$ cat src/rtl/redirect_target_unit.sv
// redirect_target_unit: selects and aligns control-transfer targets, then holds the redirect
// under a valid/ready handshake with fetch followed by a counted front-end flush.
module redirect_target_unit #(
  parameter int XLEN         = 32,
  parameter int C_EXT        = 0,
  parameter int FLUSH_CYCLES = 2
) (
  input  logic            clk,
  input  logic            rst_n,
  input  logic            ex_valid,
  input  logic [6:0]      ex_opcode,
  input  logic            branch_taken,
  input  logic [XLEN-1:0] branch_add_in,
  input  logic [XLEN-1:0] jump_add_in,
  input  logic [XLEN-1:0] jalr_add_in,
  input  logic            redirect_ready,
  output logic            redirect_valid,
  output logic [XLEN-1:0] redirect_target,
  output logic            flush,
  output logic            ex_stall,
  output logic            misaligned_exc,
  output logic [XLEN-1:0] misaligned_addr
);
  localparam logic [6:0] OP_BRANCH = 7'b1100011;
  localparam logic [6:0] OP_JAL    = 7'b1101111;
  localparam logic [6:0] OP_JALR   = 7'b1100111;
  typedef enum logic [1:0] {IDLE, PENDING, FLUSH} state_t;
  state_t          state_q, state_d;
  logic [XLEN-1:0] target_q, target_d, maddr_q, maddr_d, tgt;
  logic [3:0]      cnt_q, cnt_d;
  logic            exc_q, exc_d, is_br, is_jal, is_jalr, req, mis;
  assign is_br   = ex_opcode == OP_BRANCH;
  assign is_jal  = ex_opcode == OP_JAL;
  assign is_jalr = ex_opcode == OP_JALR;
  assign tgt     = is_jalr ? {jalr_add_in[XLEN-1:1], 1'b0} : is_jal ? jump_add_in : branch_add_in;
  assign mis     = (C_EXT != 0) ? tgt[0] : |tgt[1:0];
  assign req     = ex_valid && state_q == IDLE && (is_jal || is_jalr || (is_br && branch_taken));
  always_comb begin
    state_d  = state_q;
    target_d = target_q;
    maddr_d  = maddr_q;
    cnt_d    = cnt_q;
    exc_d    = 1'b0;
    case (state_q)
      IDLE: begin
        if (req && mis) begin
          exc_d   = 1'b1;
          maddr_d = tgt;
        end else if (req) begin
          state_d  = PENDING;
          target_d = tgt;
        end
      end
      PENDING: begin
        if (redirect_ready) begin
          state_d = FLUSH;
          cnt_d   = 4'(FLUSH_CYCLES - 1);
        end
      end
      FLUSH: begin
        state_d = (cnt_q == 4'd0) ? IDLE : FLUSH;
        cnt_d   = (cnt_q == 4'd0) ? 4'd0 : cnt_q - 4'd1;
      end
      default: state_d = IDLE;
    endcase
  end
  always_ff @(posedge clk or negedge rst_n) begin
    if (!rst_n) begin
      state_q  <= IDLE;
      target_q <= '0;
      maddr_q  <= '0;
      cnt_q    <= '0;
      exc_q    <= 1'b0;
    end else begin
      state_q  <= state_d;
      target_q <= target_d;
      maddr_q  <= maddr_d;
      cnt_q    <= cnt_d;
      exc_q    <= exc_d;
    end
  end
  assign redirect_valid  = state_q == PENDING;
  assign redirect_target = target_q;
  assign flush           = state_q != IDLE;
  assign ex_stall        = state_q != IDLE;
  assign misaligned_exc  = exc_q;
  assign misaligned_addr = maddr_q;
endmodule

$ cat config.mk
export PLATFORM = asap7
export DESIGN_NAME = redirect_target_unit
export DESIGN_NICKNAME = d
export VERILOG_FILES = /design/src/rtl/redirect_target_unit.sv
export SDC_FILE = /design/constraint.sdc
export NUM_CORES = 1
export LEC_CHECK = 0
export ABC_AREA = 1
export BUFFER_PORTS_ARGS = -buffer_cell BUFx2_ASAP7_75t_R
export CORE_MARGIN = 1
export CORE_UTILIZATION = 59
export CORNER = TC
export CTS_BUF_LIST = BUFx4_ASAP7_75t_R
export CTS_CLUSTER_DIAMETER = 20
export DETAILED_ROUTE_END_ITERATION = 16
export PLACE_DENSITY = 0.93
export SETUP_SLACK_MARGIN = 15.0
export SKIP_LAST_GASP = 1
export SYNTH_ARGS = -nofsm -noshare
export SYNTH_HDL_FRONTEND = slang
export SYNTH_SLANG_ARGS = --single-unit
export TNS_END_PERCENT = 30
$ cat constraint.sdc
# times in ps, capacitances in fF
create_clock -name clk -period 470 [get_ports clk]
set_input_delay 47 -clock clk [delete_from_list [all_inputs] [get_ports clk]]
set_output_delay 47 -clock clk [all_outputs]
set_load 1 [all_outputs]
$ cat asap7_excerpts/config.mk
# From asap7/config.mk (excerpt)
# A value set with ?= is a default, which the design's own settings replace.
export DONT_USE_CELLS          = *x1p*_ASAP7* *xp*_ASAP7*
export DONT_USE_CELLS          += SDF* ICG*
export MIN_ROUTING_LAYER       ?= M2
export MIN_CLK_ROUTING_LAYER   ?= M4
export MAX_ROUTING_LAYER       ?= M7
$ cat asap7_excerpts/tech.lef
# From asap7/lef/asap7_tech_1x_201209.lef (excerpt)
LAYER M2
  TYPE ROUTING ;
  DIRECTION HORIZONTAL ;
  WIDTH 0.018 ;
  PITCH 0.045 0.036 ;
END M2
LAYER M3
  TYPE ROUTING ;
  DIRECTION VERTICAL ;
  PITCH 0.036 ;
  WIDTH 0.018 ;
END M3
LAYER M4
  TYPE ROUTING ;
  DIRECTION HORIZONTAL ;
  PITCH 0.048 ;
  WIDTH 0.024 ;
END M4
LAYER M5
  TYPE ROUTING ;
  DIRECTION VERTICAL ;
  PITCH 0.048 ;
  WIDTH 0.024 ;
END M5
LAYER M6
  TYPE ROUTING ;
  DIRECTION HORIZONTAL ;
  PITCH 0.064 ;
  WIDTH 0.032 ;
END M6
LAYER M7
  TYPE ROUTING ;
  DIRECTION VERTICAL ;
  PITCH 0.064 ;
  WIDTH 0.032 ;
  TYPE ROUTING ;
  DIRECTION VERTICAL ;
END M7
# From asap7/lef/asap7sc7p5t_28_R_1x_220121a.lef (excerpt)
SITE asap7sc7p5t
  CLASS CORE ;
  SIZE 0.054 BY 0.270 ;
END asap7sc7p5t
$ cat asap7_excerpts/setRC.tcl
# From asap7/setRC.tcl (excerpt)
# kohm/um and fF/um, for estimates until the routed wires are extracted.
set_layer_rc -layer M2 -resistance 4.62311E-02 -capacitance 1.84542E-01
set_layer_rc -layer M3 -resistance 3.63251E-02 -capacitance 1.53955E-01
set_layer_rc -layer M4 -resistance 2.03083E-02 -capacitance 1.89434E-01
set_layer_rc -layer M5 -resistance 1.93005E-02 -capacitance 1.71593E-01
set_layer_rc -layer M6 -resistance 1.18619E-02 -capacitance 1.76146E-01
set_layer_rc -layer M7 -resistance 1.25311E-02 -capacitance 1.47030E-01
set_wire_rc -signal -resistance 3.23151E-02 -capacitance 1.73323E-01
set_wire_rc -clock -resistance 5.13971E-02 -capacitance 1.44549E-01
$ cat asap7_excerpts/cells.lib
/* Parts of the Liberty data used for synthesis and timing (excerpt, values as in the source).
   Cells: for some kinds of gate, the type with the most instances after synthesis. Some cells of
   the worst setup path after synthesis are included. Delay tables are given for some arcs of that
   path. Units and nominal conditions, the same in each file, are given once. Everything else is
   left out. */
/* asap7/lib/NLDM/asap7sc7p5t_AO_RVT_TT_nldm_211120.lib.gz */
library (asap7sc7p5t_AO_RVT_TT_nldm_211120) {
  delay_model : table_lookup;
  capacitive_load_unit (1,ff);
  leakage_power_unit : "1pW";
  time_unit : "1ps";
  voltage_unit : "1V";
  nom_temperature : 25;
  nom_voltage : 0.7;
  operating_conditions (PVT_0P7V_25C) {
    process : 1;
    temperature : 25;
    voltage : 0.7;
  }
  cell (AO21x1_ASAP7_75t_R) {
    area : 0.08748;
    leakage_power () {
      value : 121.333;
    }
    pin (Y) {
      direction : output;
      function : "(A1 * A2) + (B)";
      max_capacitance : 46.08;
    }
    pin (A1) {
      direction : input;
      capacitance : 0.556025;
    }
    pin (A2) {
      direction : input;
      capacitance : 0.57002;
    }
    pin (B) {
      direction : input;
      capacitance : 0.570737;
    }
  }
}
/* asap7/lib/NLDM/asap7sc7p5t_INVBUF_RVT_TT_nldm_220122.lib.gz */
library (asap7sc7p5t_INVBUF_RVT_TT_nldm_211120) {
  lu_table_template (delay_template_7x7_x1) {
    variable_1 : input_net_transition;
    variable_2 : total_output_net_capacitance;
  }
  cell (INVx1_ASAP7_75t_R) {
    area : 0.04374;
    leakage_power () {
      value : 51.1588;
    }
    pin (Y) {
      direction : output;
      function : "!A";
      max_capacitance : 46.08;
    }
    pin (A) {
      direction : input;
      capacitance : 0.619928;
    }
  }
  cell (INVx2_ASAP7_75t_R) {
    area : 0.05832;
    pin (Y) {
      direction : output;
      function : "!A";
      max_capacitance : 92.16;
      timing () {
        related_pin : "A";
        timing_sense : negative_unate;
        timing_type : combinational;
        cell_fall (delay_template_7x7_x1) {
          index_1 ("5, 10, 20, 40, 80, 160, 320");
          index_2 ("1.44, 2.88, 5.76, 11.52, 23.04, 46.08, 92.16");
          values ( \
            "5.72438, 8.12161, 12.8499, 22.1735, 40.862, 78.2716, 153.012", \
            "7.30973, 9.83937, 14.5092, 23.8839, 42.5137, 79.938, 154.639", \
            "9.59509, 12.9774, 18.1067, 27.4291, 46.1422, 83.5147, 158.124", \
            "12.5998, 17.2747, 24.2315, 34.7631, 53.3924, 90.5851, 165.239", \
            "16.4394, 22.9061, 32.6405, 46.77, 67.9027, 104.956, 179.416", \
            "21.1929, 30.1373, 43.4081, 62.7872, 91.71, 134.283, 208.809", \
            "26.7563, 38.9331, 57.5861, 84.5454, 124.127, 182.486, 267.653" \
          );
        }
      }
    }
    pin (A) {
      direction : input;
      capacitance : 1.19281;
    }
  }
}
/* asap7/lib/NLDM/asap7sc7p5t_OA_RVT_TT_nldm_211120.lib.gz */
library (asap7sc7p5t_OA_RVT_TT_nldm_211120) {
  cell (OAI21x1_ASAP7_75t_R) {
    area : 0.11664;
    leakage_power () {
      value : 140.085;
    }
    pin (Y) {
      direction : output;
      function : "(!A1 * !A2) + (!B)";
      max_capacitance : 46.08;
    }
    pin (A1) {
      direction : input;
      capacitance : 1.1124;
    }
    pin (A2) {
      direction : input;
      capacitance : 0.952497;
    }
    pin (B) {
      direction : input;
      capacitance : 1.25069;
    }
  }
}
/* asap7/lib/NLDM/asap7sc7p5t_SEQ_RVT_TT_nldm_220123.lib */
library (asap7sc7p5t_SEQ_RVT_TT_nldm_220123) {
  cell (DFFASRHQNx1_ASAP7_75t_R) {
    area : 0.37908;
    leakage_power () {
      value : 288.555;
    }
    pin (QN) {
      direction : output;
      function : "IQN";
      max_capacitance : 46.08;
    }
    pin (CLK) {
      direction : input;
      capacitance : 0.462899;
    }
    pin (D) {
      direction : input;
      capacitance : 0.561679;
    }
    pin (RESETN) {
      direction : input;
      capacitance : 0.73979;
    }
    pin (SETN) {
      direction : input;
      capacitance : 1.07945;
    }
    ff (IQN,IQNN) {
      clear : "!SETN";
      clocked_on : "CLK";
      next_state : "!D";
      preset : "!RESETN";
    }
  }
}
/* asap7/lib/NLDM/asap7sc7p5t_SIMPLE_RVT_TT_nldm_211120.lib.gz */
library (asap7sc7p5t_SIMPLE_RVT_TT_nldm_211120) {
  lu_table_template (delay_template_7x7_x1) {
    variable_1 : input_net_transition;
    variable_2 : total_output_net_capacitance;
  }
  cell (NAND2x1_ASAP7_75t_R) {
    area : 0.08748;
    leakage_power () {
      value : 91.2355;
    }
    pin (Y) {
      direction : output;
      function : "(!A) + (!B)";
      max_capacitance : 46.08;
      timing () {
        related_pin : "A";
        timing_sense : negative_unate;
        timing_type : combinational;
        cell_rise (delay_template_7x7_x1) {
          index_1 ("5, 10, 20, 40, 80, 160, 320");
          index_2 ("0.72, 1.44, 2.88, 5.76, 11.52, 23.04, 46.08");
          values ( \
            "10.3771, 13.3413, 19.1228, 30.5845, 53.379, 98.8811, 189.833", \
            "12.0925, 15.154, 20.9162, 32.3863, 55.2153, 100.62, 191.583", \
            "15.7507, 18.7545, 24.5881, 36.0576, 58.8838, 104.254, 195.214", \
            "21.3315, 25.3203, 32.1452, 43.7216, 66.2966, 111.945, 202.613", \
            "29.1912, 34.8475, 43.9521, 58.3469, 81.6269, 126.7, 217.199", \
            "40.4332, 48.1528, 60.5689, 80.4883, 110.823, 157.212, 247.532", \
            "57.4361, 67.6185, 84.5849, 111.54, 153.242, 214.379, 309.309" \
          );
        }
      }
    }
    pin (A) {
      direction : input;
      capacitance : 0.990183;
    }
    pin (B) {
      direction : input;
      capacitance : 0.990331;
    }
  }
}
[Yosys cells after proc, flatten, opt, wreduce, memory -nomap -nowiden]
Cells that the tools add are included.
Word-level totals
  register bits after elaboration: 71
  bits of input ports: 108
Operators by class
  add/sub/neg operators: 1
  equality and inequality tests: 8
  mux-type cells: 12
  bitwise gates (word level): 1
  reduce and logical (&&, ||, !) cells: 15
Operators by type and width (count)
  $mux 32: 2
  $eq 7x7->1 const B: 3
  $mux 2: 4
  $mux 4: 2
  $pmux 4 s2: 1
  $ne 2x2->1 const B: 3
  $pmux 2 s3: 1
  $reduce_and 3->1: 2
  $logic_and 1x1->1: 4
  $logic_not 4->1: 1
  $reduce_and 2->1: 2
  $reduce_bool 2->1: 2
  $sub 4x1->4 const B: 1
  $eq 2x1->1 const B: 1
  $eq 2x2->1 const B: 1
  $logic_not 2->1: 1
  $logic_or 1x1->1: 2
  $mux 1: 2
  $reduce_or 2->1: 1
  $not 1->1: 1

[Longest topological paths before layout]
  depth in word-level cells: 7
  mapped depth: 11
  mapped depth without buffers: 10

[Worst setup path before layout]
No wires, ideal clock.
  path kind: input port to flip-flop
  start: in ex_opcode[5]
  end: reg maddr_q[10], in the netlist misaligned_addr[10]
  library setup time: 21.6 ps
  data arrival time: 264.5 ps
  slack: 183.9 ps
  cell stages on the path: 10
  cells stage by stage: NAND2x1 -> NOR2x2 -> NAND2x2 -> INVx2 -> AOI21x1 -> INVx2 -> AOI21x1 -> BUFx6f -> NAND2x2 -> NAND2x2
Between the ends
  cells in the longest elaborated chain, start to end: 6
  elaborated cells between the ends (all ways): 12
Ends and longest elaborated chain
  start, declared: RTL line 11  | input logic [6:0] ex_opcode,
  $eq 7x7->1 (on tied branches): RTL line 33, 32, 34
  $mux 32 (tied with other cells): RTL line 35  | assign tgt = is_jalr ? {jalr_add_in[XLEN-1:1], 1'b0} : is_jal ? jump_add_in : branch_add_in;
  $mux 32 or $logic_or 1x1->1 (tied branches): RTL line 35, 37
  $reduce_or 2->1 or $logic_and 1x1->1 (tied branches): RTL line 36, 37
  $logic_and 1x1->1: RTL line 46  | if (req && mis) begin
  $reduce_and 2->1 (no source line)
  end signal, assigned: RTL line 77  | maddr_q <= maddr_d;
  end, declared: RTL line 29  | logic [XLEN-1:0] target_q, target_d, maddr_q, maddr_d, tgt;
Parallel ways exist; a longest one is shown, timed or not.
A chain may end at the register's enable or synchronous reset.

[Final worst setup path]
  start: in ex_opcode[5]
  end: reg target_q[1], in the netlist redirect_target[1]
Between the ends
  cells in the longest elaborated chain, start to end: 7
  elaborated cells between the ends (all ways): 13
Ends and longest elaborated chain
  $eq 7x7->1 (on tied branches): RTL line 33, 32, 34
  $mux 32 (tied with other cells): RTL line 35
  $mux 32 or $logic_or 1x1->1 (tied branches): RTL line 35, 37
  $reduce_or 2->1 or $logic_and 1x1->1 (tied branches): RTL line 36, 37
  $logic_and 1x1->1: RTL line 46
  $not 1->1 (no source line)
  $reduce_and 3->1 (no source line)
  end signal, assigned: RTL line 76  | target_q <= target_d;
  end, declared: RTL line 29
Parallel ways exist; a longest one is shown, timed or not.

[Use of the excerpt's cells after synthesis]
Instances and area
  OAI21x1: count 126, area 14.697 um^2
  NAND2x1: count 94, area 8.223 um^2
  INVx1: count 76, area 3.324 um^2
  DFFASRHQNx1: count 71, area 26.915 um^2
  AO21x1: count 33, area 2.887 um^2
  INVx2: count 3, area 0.175 um^2
  types not in the excerpt (17): count 145, area 17.758 um^2
  total: count 548, area 73.979 um^2

[Cell delays on the worst setup path before layout]
No wires, ideal clock.
Start of the path
  path kind: input port to flip-flop
  arrival at the input port: 47.0 ps
Arc by arc
  NAND2x1: timing arc A to Y, edges fall to rise, input transition 0.0 ps, load 2.05 fF, arc delay 14.0 ps
  NOR2x2: timing arc B to Y, edges rise to fall, input transition 24.6 ps, load 7.36 fF, arc delay 24.1 ps
  NAND2x2: timing arc A to Y, edges fall to rise, input transition 30.2 ps, load 4.90 fF, arc delay 26.5 ps
  INVx2: timing arc A to Y, edges rise to fall, input transition 32.0 ps, load 4.34 fF, arc delay 18.7 ps
  AOI21x1: timing arc B to Y, edges fall to rise, input transition 21.3 ps, load 3.32 fF, arc delay 25.7 ps
  INVx2: timing arc A to Y, edges rise to fall, input transition 36.8 ps, load 2.96 fF, arc delay 16.8 ps
  AOI21x1: timing arc A1 to Y, edges fall to rise, input transition 18.4 ps, load 4.59 fF, arc delay 28.6 ps
  BUFx6f: timing arc A to Y, edges rise to rise, input transition 47.9 ps, load 20.38 fF, arc delay 39.0 ps
  NAND2x2: timing arc B to Y, edges rise to fall, input transition 34.8 ps, load 2.04 fF, arc delay 13.9 ps
  NAND2x2: timing arc B to Y, edges fall to rise, input transition 16.0 ps, load 0.56 fF, arc delay 10.2 ps
End of the path
  data arrival time: 264.5 ps
  required time: 448.3 ps
  slack: 183.9 ps

==> qor.tcl <==
set qor(layout.cell_area.non_filler_um2) 91.5
set qor(wl_per_cell_um) 1.84
set qor(drt-vias-per-instance) 6.45
set qor(cts-hold-fix-buffers) 0
set qor(dpl_cell_area_um2) 90.4
set qor(postRouteAntennaNets) 0
set qor(clock_tree_from_tritoncts) {done}
set qor(total_leakage_power_nw) 66.7
set qor(insertedDiodeCount) 0
set qor(drt_pass1_iterations) 4
set qor(yosysSeqAreaShare) 0.364
set qor(final_common_cell) {BUFx2_ASAP7_75t_R}
set qor(setup_total_negative_slack_ps) 0
set qor(ys_top_cells_by_area) {DFFASRHQNx1_ASAP7_75t_R (36%), OAI21x1_ASAP7_75t_R (20%), NAND2x1_ASAP7_75t_R (11%)}
set qor(ctsResizeCount) 0
set qor(drt_drc_violations_left) 0
set qor(pin_count_of_the_biggest_net_entering_global_routing) 64
set qor(yosysUniqueCellTypes) 23
set qor(vdd.ir_drop.worst_mv) 3.18
set qor(fin_total_pwr_w) 0.000393
set qor(synth_to_final_area_change_pct) 23.7
set qor(post-cts-setup-buffer-count) 0
set qor(effective_utilization_at_floorplan) 0.601
set qor(synth_largest_type_area_fraction) 0.364
set qor(synth_top_area_cell) {DFFASRHQNx1_ASAP7_75t_R}
set qor(sequentialPowerShare) 0.394
set qor(route.m3.wl_um) 805
set qor(detailroute.wirelength.m4_um) 197
set qor(cts_made_buffers) 9
set qor(critPathMaxFanout) 18
set qor(timing.clock.skew_ps) 3.14
set qor(worst_hold_path_type) {in -> async}
set qor(avgSynthCellArea_um2) 0.135
set qor(finalNetCount) 885
set qor(fp.coreArea_um2) 123
set qor(clock-sinks) 71
set qor(clk_latency_ps) 61
set qor(status) {finished clean}
set qor(arrival_ps) 367
set qor(power.net_switching_w) 0.000150
set qor(pin_count) 176
set qor(path_clk_slew_ps) 21
set qor(wire_length_of_the_first_global_routing_pass_mm) 2.56
set qor(grt_setup_unrepaired) {false}
set qor(grt_remaining_overflow) 0
set qor(die_area_um2) 174
set qor(gr-usage-all-layers) 0.113
set qor(power.clock.fraction) 0.240
set qor(period_needed_ps) 325
set qor(critical_path.startpoint_type) {input port}
set qor(synth-warning-count) 1
set qor(timing.hold.ws_ps) 2.60
set qor(clock.fmax_mhz) 3080
set qor(fillCellCount) 588
set qor(cap_violations) 0
set qor(cts_htree_levels) 3
set qor(worstSetupPathType) {in -> reg}
set qor(routed_wl_mm) 1.59
set qor(synth_cells) 548
set qor(finalNonFillerCells) 861
set qor(final_cycle_utilization_of_the_critical_path) 0.691
set qor(timing_max_transition_violations_final) 0
set qor(cell_area_power_density_mw_per_mm2) 4290
set qor(cts_buffer_depth) 2
set qor(netlist_area_um2) 74.0
set qor(final_layout_size_suffix_gt1_frac) 0.325
set qor(chipHeight_um) 13.2
set qor(io_buffers) 174
set qor(dr_total_vias) 5557
set qor(max_slew_margin) 0.510
set qor(clock_tree.root_cell) {BUFx4_ASAP7_75t_R}
set qor(multi_input_comb_area_um2) 40.3
set qor(switching_share_of_power) 0.382
set qor(cp.required_ps) 512
set qor(wirelength_m2_um) 481
set qor(grt_pass1_vias) 5472
set qor(layout_common_cells) {BUFx2_ASAP7_75t_R (174), OAI21x1_ASAP7_75t_R (126), NAND2x1_ASAP7_75t_R (94)}
set qor(fp.dieW_um) 13.2
set qor(dp.cells) 848
set qor(gp_congestion) 0.550
set qor(pwr-share-comb) 0.366
set qor(synth-seq-cells) 71
set qor(initial_drc_count) 108
set qor(end_kind) {register}
set qor(rows) 41
set qor(area.sequential_um2) 26.9
set qor(internal_power_w) 0.000243
set qor(timing_worst_slew_pin_value_ps) 157
set qor(finalHoldViolCount) 0
set qor(final-setup-viol-count) 0
set qor(hpwlAfterDp_mm) 1.27
==> per-layer routing <==
metal / vias to the layer above / part of all wire / track usage
M1: 2122 / - / -
M2: 2926 / 0.30 / 0.230
M3: 392 / 0.51 / 0.231
M4: 117 / 0.12 / 0.0409
M5: 0 / 0.065 / 0.0525
M6: 0 / 0 / 0
M7: - / 0 / 0
==> power groups by stage <==
| stage | combinational (W) | sequential (W) | clock, W |
|---|---|---|---|
| after floorplan | 0.0000938 | 0.000157 | 0 |
| after global placement | 0.000140 | 0.000158 | 0 |
| after detailed placement | 0.000144 | 0.000159 | 0 |
| after CTS | 0.000144 | 0.000155 | 0.0000950 |
| after global routing | 0.000151 | 0.000156 | 0.000101 |
| final | 0.000144 | 0.000155 | 0.0000941 |
==> logic make-up after synthesis <==
family | synth area share
AOI/OAI and AO/OA | 0.250
other | 0.000591
DFF | 0.364
buffers and inverters | 0.0912
and+or+nand+nor | 0.294
==> state kept, by name, summed over array words and instances (netlist names) <==
name	count
misaligned_addr	32
redirect_target	32
cnt_q	4
state_q	2
misaligned_exc	1
==> worst paths after layout <==
kind	startpoint	to	slack (ps)	cells after the start
min in group clk	redirect_ready	state_q[0]	9	3
setup reg to reg	state_q[0]	redirect_target[27]	151	6
hold reg to reg	cnt_q[1]	cnt_q[1]	58	1
max in group asynchronous	rst_n	redirect_target[13]	332	2
setup / recovery	ex_opcode[5]	redirect_target[1]	145	11
hold / removal	rst_n	misaligned_addr[8]	3	1
==> stage by stage <==
step                       util  worst slack (ps)
after detailed placement  0.734              81.3
after global routing      0.743               136
after CTS                 0.743               152
after floorplan               -               184
after global placement    0.734              87.0
final                     0.743               145
==> Yosys cell counts, drive strengths merged <==
master / instances
OAI21: 126
OA21: 2
DFFASRHQN: 71
INV: 79
AO32: 1
AOI21: 3
AND3: 3
NAND2: 137
OA211: 1
NAND3: 34
BUF: 39
AO21: 33
NOR2: 12
OR3: 2
TIEHI: 1
OR2: 1
AND2: 2
OAI22: 1
==> worst max-delay path: stages <==
cell,delay (ps)
BUFx2_ASAP7_75t_R,19
NAND2x1_ASAP7_75t_R,19
NOR2x2_ASAP7_75t_R,39
NAND2x2_ASAP7_75t_R,39
INVx2_ASAP7_75t_R,16
AOI21x1_ASAP7_75t_R,27
INVx2_ASAP7_75t_R,18
NAND2x2_ASAP7_75t_R,46
BUFx6f_ASAP7_75t_R,45
NOR2x1_ASAP7_75t_R,23
NOR2x1_ASAP7_75t_R,16
==> area by class of cell <==
cell class / count / share of cell area
multi-input cells: 358 / 0.440
flip-flops and latches: 71 / 0.294
repair buffers: 187 / 0.155
inverters: 79 / 0.0382
tie cells: 71 / 0.0339
well taps: 82 / 0.0261
clock buffers: 9 / 0.0100
clock inverters: 4 / 0.00255
Power figures use the tool's default switching activity.
